**src/rtl/msf_strobe_gen.sv**
```systemverilog
`timescale 1ns/1ps
// MSF timing strobe generator: sample strobe, 60 kHz carrier pulse, one-second marker.
// Define MSF_PPS_SYNC_EN to build the PPS realignment path and lock tracking.
module msf_strobe_gen #(
    parameter int          PHASE_BITS       = 32,
    parameter int unsigned PHASE_INC        = 2577,
    parameter int          SAMPLE_DIV       = 16,
    parameter int          CARRIERS_PER_SEC = 60000,
    parameter int          LOCK_TOL         = 8
) (
    input  logic        clk,
    input  logic        rst,
    input  logic        enable,
    input  logic        pps_in,
    output logic        load_val,
    output logic        msf_carrier_pulse,
    output logic        one_sec_marker,
    output logic [15:0] carrier_idx,
    output logic        locked
);

    localparam int            SW        = $clog2(SAMPLE_DIV);
    localparam logic [SW-1:0] SAMP_LAST = SW'(SAMPLE_DIV - 1);
    localparam logic [15:0]   IDX_LAST  = 16'(CARRIERS_PER_SEC - 1);

    logic [PHASE_BITS-1:0] phase;
    logic [PHASE_BITS:0]   phase_sum;
    logic [SW-1:0]         samp_cnt;
    logic                  carry;
    logic                  wrap;
    logic                  pps_edge;

    assign phase_sum = {1'b0, phase} + (PHASE_BITS+1)'(PHASE_INC);
    assign carry     = phase_sum[PHASE_BITS];
    assign wrap      = carry && (carrier_idx == IDX_LAST);

    // A PPS realignment takes priority, so a coincident free-run wrap cannot add a second marker.
    always_ff @(posedge clk) begin
        if (rst) begin
            phase             <= '0;
            samp_cnt          <= '0;
            carrier_idx       <= '0;
            load_val          <= 1'b0;
            msf_carrier_pulse <= 1'b0;
            one_sec_marker    <= 1'b0;
        end else if (!enable) begin
            load_val          <= 1'b0;
            msf_carrier_pulse <= 1'b0;
            one_sec_marker    <= 1'b0;
        end else if (pps_edge) begin
            phase             <= '0;
            samp_cnt          <= '0;
            carrier_idx       <= '0;
            load_val          <= 1'b0;
            msf_carrier_pulse <= 1'b1;
            one_sec_marker    <= 1'b1;
        end else begin
            // NOTE: every register here uses <= so all updates see the pre-edge values.
            phase             <= phase_sum[PHASE_BITS-1:0];
            samp_cnt          <= (samp_cnt == SAMP_LAST) ? '0 : samp_cnt + SW'(1);
            load_val          <= (samp_cnt == SAMP_LAST);
            msf_carrier_pulse <= carry;
            one_sec_marker    <= wrap;
            if (carry) begin
                carrier_idx <= wrap ? 16'd0 : carrier_idx + 16'd1;
            end
        end
    end

`ifdef MSF_PPS_SYNC_EN

    localparam logic [16:0] WIN_LO = 17'(LOCK_TOL);
    localparam logic [16:0] WIN_HI = 17'(CARRIERS_PER_SEC - LOCK_TOL);

    localparam logic [1:0] S_SEARCH   = 2'd0;
    localparam logic [1:0] S_LOCKED   = 2'd1;
    localparam logic [1:0] S_HOLDOVER = 2'd2;

    logic [1:0] pps_sync;
    logic       pps_prev;
    logic [1:0] state;
    logic [1:0] state_next;
    logic       in_window;

    always_ff @(posedge clk) begin
        if (rst) begin
            pps_sync <= 2'b00;
            pps_prev <= 1'b0;
            pps_edge <= 1'b0;
        end else begin
            pps_sync <= {pps_sync[0], pps_in};
            pps_prev <= pps_sync[1];
            pps_edge <= pps_sync[1] & ~pps_prev;
        end
    end

    assign in_window = ({1'b0, carrier_idx} >= WIN_HI) || ({1'b0, carrier_idx} <= WIN_LO);

    // Every PPS edge makes its own marker, so a free-run wrap is always a missed second.
    always_comb begin
        // NOTE: default first so no path through this block infers a latch.
        state_next = state;
        if (pps_edge) begin
            state_next = in_window ? S_LOCKED : S_SEARCH;
        end else if (wrap) begin
            case (state)
                S_LOCKED:   state_next = S_HOLDOVER;
                S_HOLDOVER: state_next = S_SEARCH;
                default:    state_next = S_SEARCH;
            endcase
        end
    end

    always_ff @(posedge clk) begin
        if (rst) begin
            state  <= S_SEARCH;
            locked <= 1'b0;
        end else if (enable) begin
            state  <= state_next;
            locked <= (state_next != S_SEARCH);
        end
    end

`else

    // Without the PPS path the reference input and tolerance have no effect.
    logic pps_unused;
    assign pps_unused = pps_in ^ (LOCK_TOL != 0);
    assign pps_edge   = 1'b0;
    assign locked     = 1'b0;

`endif

endmodule

```
**config.mk**
```make
export PLATFORM = ihp-sg13g2
export DESIGN_NAME = msf_strobe_gen
export DESIGN_NICKNAME = d
export VERILOG_FILES = /design/src/rtl/msf_strobe_gen.sv
export SDC_FILE = /design/constraint.sdc
export NUM_CORES = 1
export LEC_CHECK = 0
export BUFFER_PORTS_ARGS = -buffer_cell sg13g2_buf_2
export CELL_PAD_IN_SITES_DETAIL_PLACEMENT = 0
export CELL_PAD_IN_SITES_GLOBAL_PLACEMENT = 1
export CORE_UTILIZATION = 49
export CTS_BUF_LIST = sg13g2_buf_8
export DETAILED_ROUTE_END_ITERATION = 8
export PLACE_DENSITY = 0.94
export SETUP_SLACK_MARGIN = 0.1
export SLEW_MARGIN = 20
export SYNTH_ARGS = -nofsm -noshare
export SYNTH_HDL_FRONTEND = slang
export SYNTH_SLANG_ARGS = --single-unit
export TNS_END_PERCENT = 10
```
**constraint.sdc**
```tcl
create_clock -name clk -period 1.88 [get_ports clk]
set_clock_uncertainty 0.1 [all_clocks]
set_input_delay 0.094 -clock clk [delete_from_list [all_inputs] [get_ports clk]]
set_output_delay 0.094 -clock clk [all_outputs]
set_load 0.01 [all_outputs]
```
==> flow_metrics.env, run 1 <==
export IMPL_outcome="finished, final reports clean"
export IMPL_clk_latency_ps=180
export IMPL_critPathKind="flip-flop to flip-flop"
export IMPL_synth_top_area_share_pct=53.2
export IMPL_htree_levels=3
export IMPL_dp_cells=376
export IMPL_gp_congestion=0.436
export IMPL_fillers=548
export IMPL_syn_area_per_cell_um2=17.0
export IMPL_layout_common_cells="dfrbpq_1 (55), tiehi (55), nor2_1 (48)"
export IMPL_synth_cell_type_count=30
export IMPL_start_util_pct=50.9
export IMPL_crit_path_max_incr_delay_ps=220
export IMPL_synth_main_ff_cell="dfrbpq_1"
export IMPL_viasPerCell=5.54
export IMPL_fmax_mhz=606
export IMPL_layout_nets=395
export IMPL_grt_overflow=0
export IMPL_rsz0062_at_grt="false"
export IMPL_final_cells=390
export IMPL_synth_area_um2=5070
export IMPL_timing_rr_end="carrier_idx[7]$_SDFFE_PP0P_"
export IMPL_cts_clk_slew_worst_paths_ps=30
export IMPL_drive_gt1_share_pct=9.74
export IMPL_synth_cells=298
export IMPL_die_h_um=137
export IMPL_path_buf_inv=3
export IMPL_worstPathRequired_ps=1830
export IMPL_finalPower_uw=2330
export IMPL_critPathTopFamily="simple AND/OR/NAND/NOR gates"
export IMPL_cp_depth=9
export IMPL_dp_hpwl_um=5790
export IMPL_setup_tns_final_ps=0
export IMPL_io_pin_count=24
export IMPL_cts_buffer_depth=2
export IMPL_setup_viol=0
export IMPL_wirelength_um=7590
export IMPL_grt_pass1_vias=2176
export IMPL_min_path_type="input pin to flip-flop"
export IMPL_numCtsBuffers=9
export IMPL_peakVddDrop_uv=4180
export IMPL_cts_tree="built"
export IMPL_core_um2=9950
export IMPL_power_density_nw_per_um2=394
export IMPL_endpoint="carrier_idx[7]$_SDFFE_PP0P_"
export IMPL_crit_path_end_kind="flip-flop"
export IMPL_worstReg2RegStart="phase[0]$_SDFFE_PP0P_"
export IMPL_cts_hold_buf=0
export IMPL_cp_startpoint="phase[0]$_SDFFE_PP0P_"
export IMPL_cts_sinks=55
export IMPL_p_leak_uw=0.274
export IMPL_antenna_found_initial=0
export IMPL_firstDrtPassIters=4
export IMPL_cp_max_fo=8
export IMPL_startpoint_type="flip-flop"
export IMPL_die_w_um=137
export IMPL_synthTopCellsByArea="dfrbpq_1 (53%), xor2_1 (8.0%), nor2_1 (6.9%)"
export IMPL_grt_max_degree=9
export IMPL_root_buffer="buf_8"
export IMPL_crit_chain="and4_1 -> o21ai_1 -> o21ai_1 -> buf_1 -> nand4_1 -> buf_1 -> buf_2 -> or3_1 -> a21oi_1"
export IMPL_routedWlPerCell_um=19.5
export IMPL_dieArea_um2=18700
export IMPL_diodes=0
export IMPL_hold_violations=0
export IMPL_core_rowCount=26
export IMPL_grt_use_total_pct=6.11
export IMPL_synth_seq_cells=55
export IMPL_cap_violations=0
export IMPL_min_from="rst"
export IMPL_numPortBuffers=21
export IMPL_drv_fanout=0
export IMPL_period_needed_ps=1650
export IMPL_drv_slew=0
export IMPL_num_vias=2159
export IMPL_ff2ff_path_depth=9
export IMPL_slew_headroom_pct=90.2
export IMPL_area_delta_synth_final_pct=16.5
export IMPL_grt_first_pass_wirelength_um=12800
export IMPL_critPathSlowestCell="dfrbpq_1"
export IMPL_postRouteAntennaNets=0
export IMPL_yosysWarnings=1
export IMPL_yosys_area_top_type="dfrbpq_1"
export IMPL_max_slew_worst_pin_slew_ps=247
export IMPL_arrival_ps=1600
export IMPL_yosysSeqAreaShare_pct=53.2
export IMPL_num_tap_cells=0
export IMPL_drc_errors=0
export IMPL_fin_crit_sh_pct=87.8
export IMPL_drtIter0Drc=138
export IMPL_worst_r2r_setup_slack_ps=230
-- cell type report --
| class | count | area [µm²] | share of cell area (%) |
|---|---|---|---|
| Clock buffer | 9 | 212 | 3.59 |
| Clock inverter | 1 | 5.44 | 0.0922 |
| Inverter | 13 | 70.8 | 1.20 |
| Multi-Input combinational cell | 213 | 2160 | 36.5 |
| Sequential cell | 55 | 2690 | 45.6 |
| Tie cell | 56 | 406 | 6.88 |
| Timing Repair Buffer | 43 | 359 | 6.08 |
-- synth_stat cells, types with 6 or more instances --
cell and instances:
nand4_1 18, xnor2_1 7, buf_1 9, nand2_1 18
nor2_1 48, and2_1 8, o21ai_1 15, xor2_1 28
dfrbpq_1 55, or3_1 6, a21oi_1 13, nand3_1 18
inv_1 13
-- registers in the layout, summed over array words and instances (netlist names) --
| name | flops |
|---|---|
| phase | 32 |
| carrier_idx | 16 |
| samp_cnt | 4 |
| load_val | 1 |
| msf_carrier_pulse | 1 |
| one_sec_marker | 1 |
-- repair_timing --
action / 4_1_cts / 5_1_grt
setup buffers: 0 / 4
endpoints found under the setup margin: 0 / 20
hold endpoints to repair: 0 / 0
gates resized for setup: 0 / 4
-- layer usage --
layer	GRT usage [%]	vias to the layer above	wire length (µm)	share of wire, %
Metal2	16.8	933	4330	57
Metal5	0	-	0	0
Metal1	-	1175	-	-
Metal4	0.0760	0	243	3.2
Metal3	8.55	51	3020	40
-- worst min-delay path by stage --
| stage | end | cells after the start | slack [ps] |
|---|---|---|---|
| global route | samp_cnt[2]$_SDFFE_PP0P_ | 2 | 5 |
| global placement | load_val$_SDFF_PP0_ | 2 | 180 |
| detailed placement | load_val$_SDFF_PP0_ | 2 | 190 |
| finish | samp_cnt[2]$_SDFFE_PP0P_ | 2 | 9 |
| CTS | samp_cnt[2]$_SDFFE_PP0P_ | 2 | 6 |
| floorplan | load_val$_SDFF_PP0_ | 2 | 100 |
-- kinds of logic (layout without fill, tap and decap cells) --
group | after synthesis | count (layout) | share of synthesized area, %
simple gates | 147 | 147 | 26.5
buf+inv | 28 | 66 | 3.97
xor+xnor | 35 | 35 | 10.0
compound gates | 29 | 29 | 5.30
flops | 55 | 55 | 53.2
other cells | 2 | 56 | 0.286
mux | 2 | 2 | 0.716
-- through the flow --
step	util (%)	setup WS, ps	cell area (µm²)	hold slack [ps]
finish	59.3	229	5910	8.81
global route	59.3	97.9	5910	4.98
CTS	59.0	153	5870	6.20
detailed placement	56.8	172	5650	190
global placement	56.8	229	5650	185
floorplan	-	507	5460	105
-- power by group --
group	internal [µW]	total, µW	switching [µW]
clock network	354	631	277
registers	1610	1620	11.4
logic	25.3	73.8	48.4
-- worst reg2reg max path: stages, from the launching register on --
cell and delay [ps]:
dfrbpq_1 220, and4_1 200, o21ai_1 120, o21ai_1 160, buf_1 120, nand4_1 120, buf_1 140, buf_2 130
or3_1 150, a21oi_1 70
Note: power is estimated with default switching activity, not from simulation.
==> run 2: changes to the inputs <==
- CORE_MARGIN: not set -> 20
- CORE_UTILIZATION: 49 -> 35
- PLACE_DENSITY: 0.94 -> 0.73
==> flow_metrics.env, run 2 (synthesis results as in run 1) <==
export IMPL_setup_tns_final_ps=0
export IMPL_postRouteAntennaNets=0
export IMPL_largest_register="phase"
export IMPL_hold_violations=0
export IMPL_drtIter0Drc=87
export IMPL_worstPathRequired_ps=1830
export IMPL_top_regs="phase: 32 flops, carrier_idx: 16 flops, samp_cnt: 4 flops"
export IMPL_peakVddDrop_uv=5510
export IMPL_largest_reg_flops=32
export IMPL_diodes=0
export IMPL_rsz0062_at_grt="false"
export IMPL_critPathTopFamily="simple AND/OR/NAND/NOR gates"
export IMPL_min_path_type="input pin to flip-flop"
export IMPL_p_sw_uw=329
export IMPL_ff2ff_path_depth=7
export IMPL_cap_violations=0
export IMPL_htree_levels=3
export IMPL_core_um2=14100
export IMPL_startpoint_type="flip-flop"
export IMPL_grt_pass1_vias=2224
export IMPL_arrival_ps=1580
export IMPL_viasPerCell=5.41
export IMPL_num_tap_cells=0
export IMPL_switching_share_pct=14.2
export IMPL_start_util_pct=36.0
export IMPL_p_comb_share_pct=3.2
export IMPL_grt_max_degree=9
export IMPL_cts_tree="built"
export IMPL_drive_gt1_share_pct=9.79
export IMPL_p_leak_uw=0.526
export IMPL_wirelength_um=7450
export IMPL_timing_rr_end="carrier_idx[1]$_SDFFE_PP0P_"
export IMPL_pwr_share_seq_pct=69.9
export IMPL_routedWlPerCell_um=19.2
export IMPL_cts_sinks=55
export IMPL_setup_viol=0
export IMPL_grt_first_pass_wirelength_um=12800
export IMPL_drv_slew=0
export IMPL_postLayoutCoreUtil_pct=42.0
export IMPL_endpoint="carrier_idx[1]$_SDFFE_PP0P_"
export IMPL_area_delta_synth_final_pct=16.5
export IMPL_dp_hpwl_um=5580
export IMPL_critPathKind="flip-flop to flip-flop"
export IMPL_worst_r2r_setup_slack_ps=250
export IMPL_io_pin_count=24
export IMPL_cts_buffer_depth=2
export IMPL_cts_clk_slew_worst_paths_ps=30
export IMPL_cp_startpoint="phase[13]$_SDFFE_PP0P_"
export IMPL_core_rowCount=31
export IMPL_drv_fanout=0
export IMPL_cp_max_fo=7
export IMPL_die_w_um=160
export IMPL_fmax_mhz=613
export IMPL_drc_errors=0
export IMPL_path_buf_inv=1
export IMPL_crit_path_max_incr_delay_ps=290
export IMPL_period_needed_ps=1630
export IMPL_root_buffer="buf_8"
export IMPL_cp_depth=7
export IMPL_firstDrtPassIters=4
export IMPL_clk_latency_ps=170
export IMPL_fillers=885
export IMPL_dieArea_um2=25700
export IMPL_power_density_nw_per_um2=393
export IMPL_worstReg2RegStart="phase[13]$_SDFFE_PP0P_"
export IMPL_multiInputGateArea_um2=2160
export IMPL_max_slew_worst_pin_slew_ps=267
export IMPL_crit_path_end_kind="flip-flop"
export IMPL_crit_chain="nand3_1 -> nor4_2 -> nor2b_2 -> nand4_1 -> buf_1 -> or3_1 -> a21oi_1"
export IMPL_antenna_found_initial=0
export IMPL_critPathSlowestCell="nor4_2"
export IMPL_slew_headroom_pct=89.3
export IMPL_die_h_um=160
export IMPL_fin_crit_sh_pct=86.8
export IMPL_gp_congestion=0.473
export IMPL_final_seq_area_um2=2690
export IMPL_num_vias=2099
export IMPL_numCtsBuffers=9
export IMPL_grt_use_total_pct=4.19
export IMPL_grt_overflow=0
export IMPL_layout_nets=393
export IMPL_p_clk_share_pct=26.9
export IMPL_numPortBuffers=21
export IMPL_layout_common_cells="dfrbpq_1 (55), tiehi (55), nor2_1 (48)"
export IMPL_outcome="finished, final reports clean"
export IMPL_power_internal_uw=1990
-- run 2: how the worst min path moves through the flow --
| stage | start | to | slack [ps] | depth (start not counted) |
|---|---|---|---|---|
| after detailed placement | rst | phase[28]$_SDFFE_PP0P_ | 140 | 2 |
| after floorplan | enable | load_val$_SDFF_PP0_ | 100 | 2 |
| after global routing | enable | phase[4]$_SDFFE_PP0P_ | 120 | 4 |
| after CTS | enable | phase[9]$_SDFFE_PP0P_ | 90 | 4 |
| after global placement | rst | phase[28]$_SDFFE_PP0P_ | 140 | 2 |
| final | enable | phase[9]$_SDFFE_PP0P_ | 100 | 4 |
-- run 2: worst register-to-register path, stage delays in order (launching register included) --
cell      delay [ps]
dfrbpq_1         230
nand3_1          150
nor4_2           290
nor2b_2          210
nand4_1          130
buf_1            170
or3_1            160
a21oi_1           70
-- run 2: cell type report --
type	instances	area share, %
clock buffers	9	3.59
clock inverters	1	0.0922
inverters	13	1.20
multi-input cells	213	36.5
flip-flops and latches	55	45.6
tie cells	56	6.88
repair buffers	41	6.08
-- run 2: power groups by stage --
stage / Sequential (µW) / Combinational (µW) / Clock [µW]
CTS: 1620 / 71.9 / 653
global placement: 1640 / 69.9 / 0
global route: 1620 / 86.1 / 689
floorplan: 1630 / 56.1 / 0
finish: 1620 / 73.6 / 625
detailed placement: 1640 / 70.2 / 0
-- run 2: what timing repair did --
item                                    in CTS  in global routing
hold buffers                                 1                  0
setup buffers                                0                  1
endpoints found under the hold margin        2                  0
endpoints found under the setup margin       0                 18
resized for setup                            0                  0
-- run 2: metrics by stage --
stage / area (µm²) / total power (µW) / hold slack [ps] / std cells / setup WS, ps
3_3_place_gp: 5660 / 1710 / 137 / 376 / 164
2_1_floorplan: 5460 / 1690 / 105 / 352 / 507
4_1_cts: 5900 / 2340 / 93.7 / 387 / 128
5_1_grt: 5910 / 2400 / 115 / 388 / 125
6_report: 5910 / 2320 / 103 / 388 / 248
3_5_place_dp: 5660 / 1710 / 143 / 376 / 141
-- run 2: routing by layer --
| layer | vias to the layer above | GRT usage [%] | wire length [µm] |
|---|---|---|---|
| Metal1 | 1174 | - | - |
| Metal4 | 0 | 0 | 44 |
| Metal3 | 10 | 6.47 | 3050 |
| Metal2 | 915 | 10.8 | 4350 |
| Metal5 | - | 0 | 0 |
==> run 3: changes to the inputs <==
- PLACE_DENSITY: 0.73 -> not set
- PLACE_DENSITY_LB_ADDON: not set -> 0.1
- SETUP_SLACK_MARGIN: 0.1 -> 0.5
==> flow_metrics.env, run 3 (synthesis results as in run 1) <==
export IMPL_final_common_cell="tiehi"
export IMPL_cts_hold_buf=0
export IMPL_slew_headroom_pct=93.1
export IMPL_cp_max_fo=4
export IMPL_drv_slew=0
export IMPL_crit_path_max_incr_delay_ps=190
export IMPL_drive_gt1_share_pct=12.0
export IMPL_startpoint_type="flip-flop"
export IMPL_worst_r2r_setup_slack_ps=420
export IMPL_fin_crit_sh_pct=77.8
export IMPL_layout_nets=404
export IMPL_p_leak_uw=0.515
export IMPL_worstPathRequired_ps=1840
export IMPL_crit_chain="and4_1 -> o21ai_1 -> o21ai_1 -> buf_2 -> buf_2 -> nand3_1 -> nor2_1 -> mux2_1"
export IMPL_path_buf_inv=2
export IMPL_critPathKind="flip-flop to flip-flop"
export IMPL_grt_use_total_pct=4.32
export IMPL_ff2ff_path_depth=8
export IMPL_grt_pass1_vias=2332
export IMPL_rsz0062_at_grt="true"
export IMPL_cap_violations=0
export IMPL_setup_viol=0
export IMPL_core_um2=14100
export IMPL_largest_reg_flops=32
export IMPL_setup_tns_final_ps=0
export IMPL_arrival_ps=1420
export IMPL_diodes=0
export IMPL_hold_violations=0
export IMPL_gp_congestion=0.476
export IMPL_min_from="rst"
export IMPL_num_tap_cells=0
export IMPL_drc_errors=0
export IMPL_cts_clk_slew_worst_paths_ps=30
export IMPL_wirelength_um=7510
export IMPL_drtIter0Drc=49
export IMPL_crit_path_end_kind="flip-flop"
export IMPL_power_density_nw_per_um2=386
export IMPL_timing_rr_end="phase[31]$_SDFFE_PP0P_"
export IMPL_antenna_found_initial=0
export IMPL_cts_tree="built"
export IMPL_firstDrtPassIters=3
export IMPL_critPathSlowestCell="dfrbpq_2"
export IMPL_outcome="finished, final reports clean"
export IMPL_postRouteAntennaNets=0
export IMPL_cts_sinks=55
export IMPL_worstHoldEndpoint="carrier_idx[11]$_SDFFE_PP0P_"
export IMPL_viasPerCell=5.30
export IMPL_top_regs="phase: 32 flops, carrier_idx: 16 flops, samp_cnt: 4 flops"
export IMPL_fmax_mhz=684
export IMPL_worstReg2RegStart="phase[3]$_SDFFE_PP0P_"
export IMPL_start_util_pct=36.0
export IMPL_dieArea_um2=25700
export IMPL_clk_latency_ps=180
export IMPL_root_buffer="buf_8"
export IMPL_numCtsBuffers=9
export IMPL_numPortBuffers=21
export IMPL_io_pin_count=24
export IMPL_die_h_um=160
export IMPL_min_path_cells=4
export IMPL_drv_fanout=0
export IMPL_area_delta_synth_final_pct=19.0
export IMPL_cts_buffer_depth=2
export IMPL_die_w_um=160
export IMPL_grt_max_degree=9
export IMPL_critPathTopFamily="simple AND/OR/NAND/NOR gates"
export IMPL_cp_startpoint="phase[3]$_SDFFE_PP0P_"
export IMPL_largest_register="phase"
export IMPL_htree_levels=3
export IMPL_peakVddDrop_uv=4840
export IMPL_routedWlPerCell_um=18.8
export IMPL_period_needed_ps=1460
export IMPL_grt_overflow=0
export IMPL_num_vias=2116
export IMPL_postLayoutCoreUtil_pct=42.9
export IMPL_grt_first_pass_wirelength_um=13100
export IMPL_max_slew_worst_pin_slew_ps=173
export IMPL_layout_common_cells="tiehi (55), dfrbpq_1 (51), nor2_1 (47)"
export IMPL_min_path_type="input pin to flip-flop"
export IMPL_core_rowCount=31
export IMPL_dp_hpwl_um=5560
[run 3: cell types whose count changed in the layout (fill, tap and decap cells not counted)]
cell / previous run / this run
nor3_1: 5 / 4
nand2_2: 0 / 1
dfrbpq_2: 0 / 4
dfrbpq_1: 55 / 51
and2_1: 8 / 7
dlygate4sd3_1: 1 / 0
nand2_1: 18 / 17
buf_8: 9 / 11
buf_1: 14 / 24
nor2_2: 0 / 1
nor3_2: 1 / 2
nor2_1: 48 / 47
and2_2: 0 / 1
[run 3: repair_timing]
action                                  in CTS  in global routing
resized for setup                           14                  2
endpoints found under the setup margin      38                 35
setup buffers                               12                  0
pin swaps                                   13                  3
[run 3: final cells by class]
| type | instances | area (µm²) |
|---|---|---|
| Multi-Input combinational cell | 213 | 2170 |
| Timing Repair Buffer | 52 | 463 |
| Clock inverter | 1 | 5.44 |
| Clock buffer | 9 | 212 |
| Fill cell | 907 | 8030 |
| Tie cell | 56 | 406 |
| Sequential cell | 55 | 2700 |
| Inverter | 13 | 70.8 |
[run 3: worst reg2reg max path: stages, from the launching register on]
cell and delay, ps:
dfrbpq_2 190, and4_1 180, o21ai_1 90, o21ai_1 170
buf_2 130, buf_2 90, nand3_1 130, nor2_1 100
mux2_1 170
[run 3: how the worst max path moves through the flow]
stage	endpoint	slack, ps	depth (start not counted)
finish	phase[31]$_SDFFE_PP0P_	420	8
global route	carrier_idx[1]$_SDFFE_PP0P_	300	7
CTS	carrier_idx[6]$_SDFFE_PP0P_	400	9
detailed placement	phase[22]$_SDFFE_PP0P_	150	8
global placement	phase[22]$_SDFFE_PP0P_	160	8
floorplan	carrier_idx[3]$_SDFFE_PP0P_	510	7
[run 3: layer usage]
| layer | vias to the layer above | routed length, µm | global-route usage [%] | part of all wire [%] |
|---|---|---|---|---|
| Metal1 | 1195 | - | - | - |
| Metal2 | 914 | 3890 | 10.0 | 52 |
| Metal3 | 7 | 3610 | 7.53 | 48 |
| Metal4 | 0 | 15 | 0 | 0.20 |
| Metal5 | - | 0 | 0 | 0 |
[run 3: report_power, final]
group          total [µW]  internal, µW  switching [µW]
clock network         632           354             277
registers            1620          1610            10.1
logic                78.8          29.3            49.5
total                2330          1990             337
[run 3: through the flow]
step / power (µW) / hold slack, ps / setup slack [ps] / instance area (µm²) / cells
2_1_floorplan: 1690 / 105 / 507 / 5460 / 352
3_3_place_gp: 1700 / 180 / 165 / 5660 / 377
3_5_place_dp: 1700 / 184 / 148 / 5660 / 377
4_1_cts: 2360 / 59.6 / 397 / 6030 / 399
5_1_grt: 2410 / 68.4 / 301 / 6030 / 399
6_report: 2330 / 59.8 / 417 / 6030 / 399
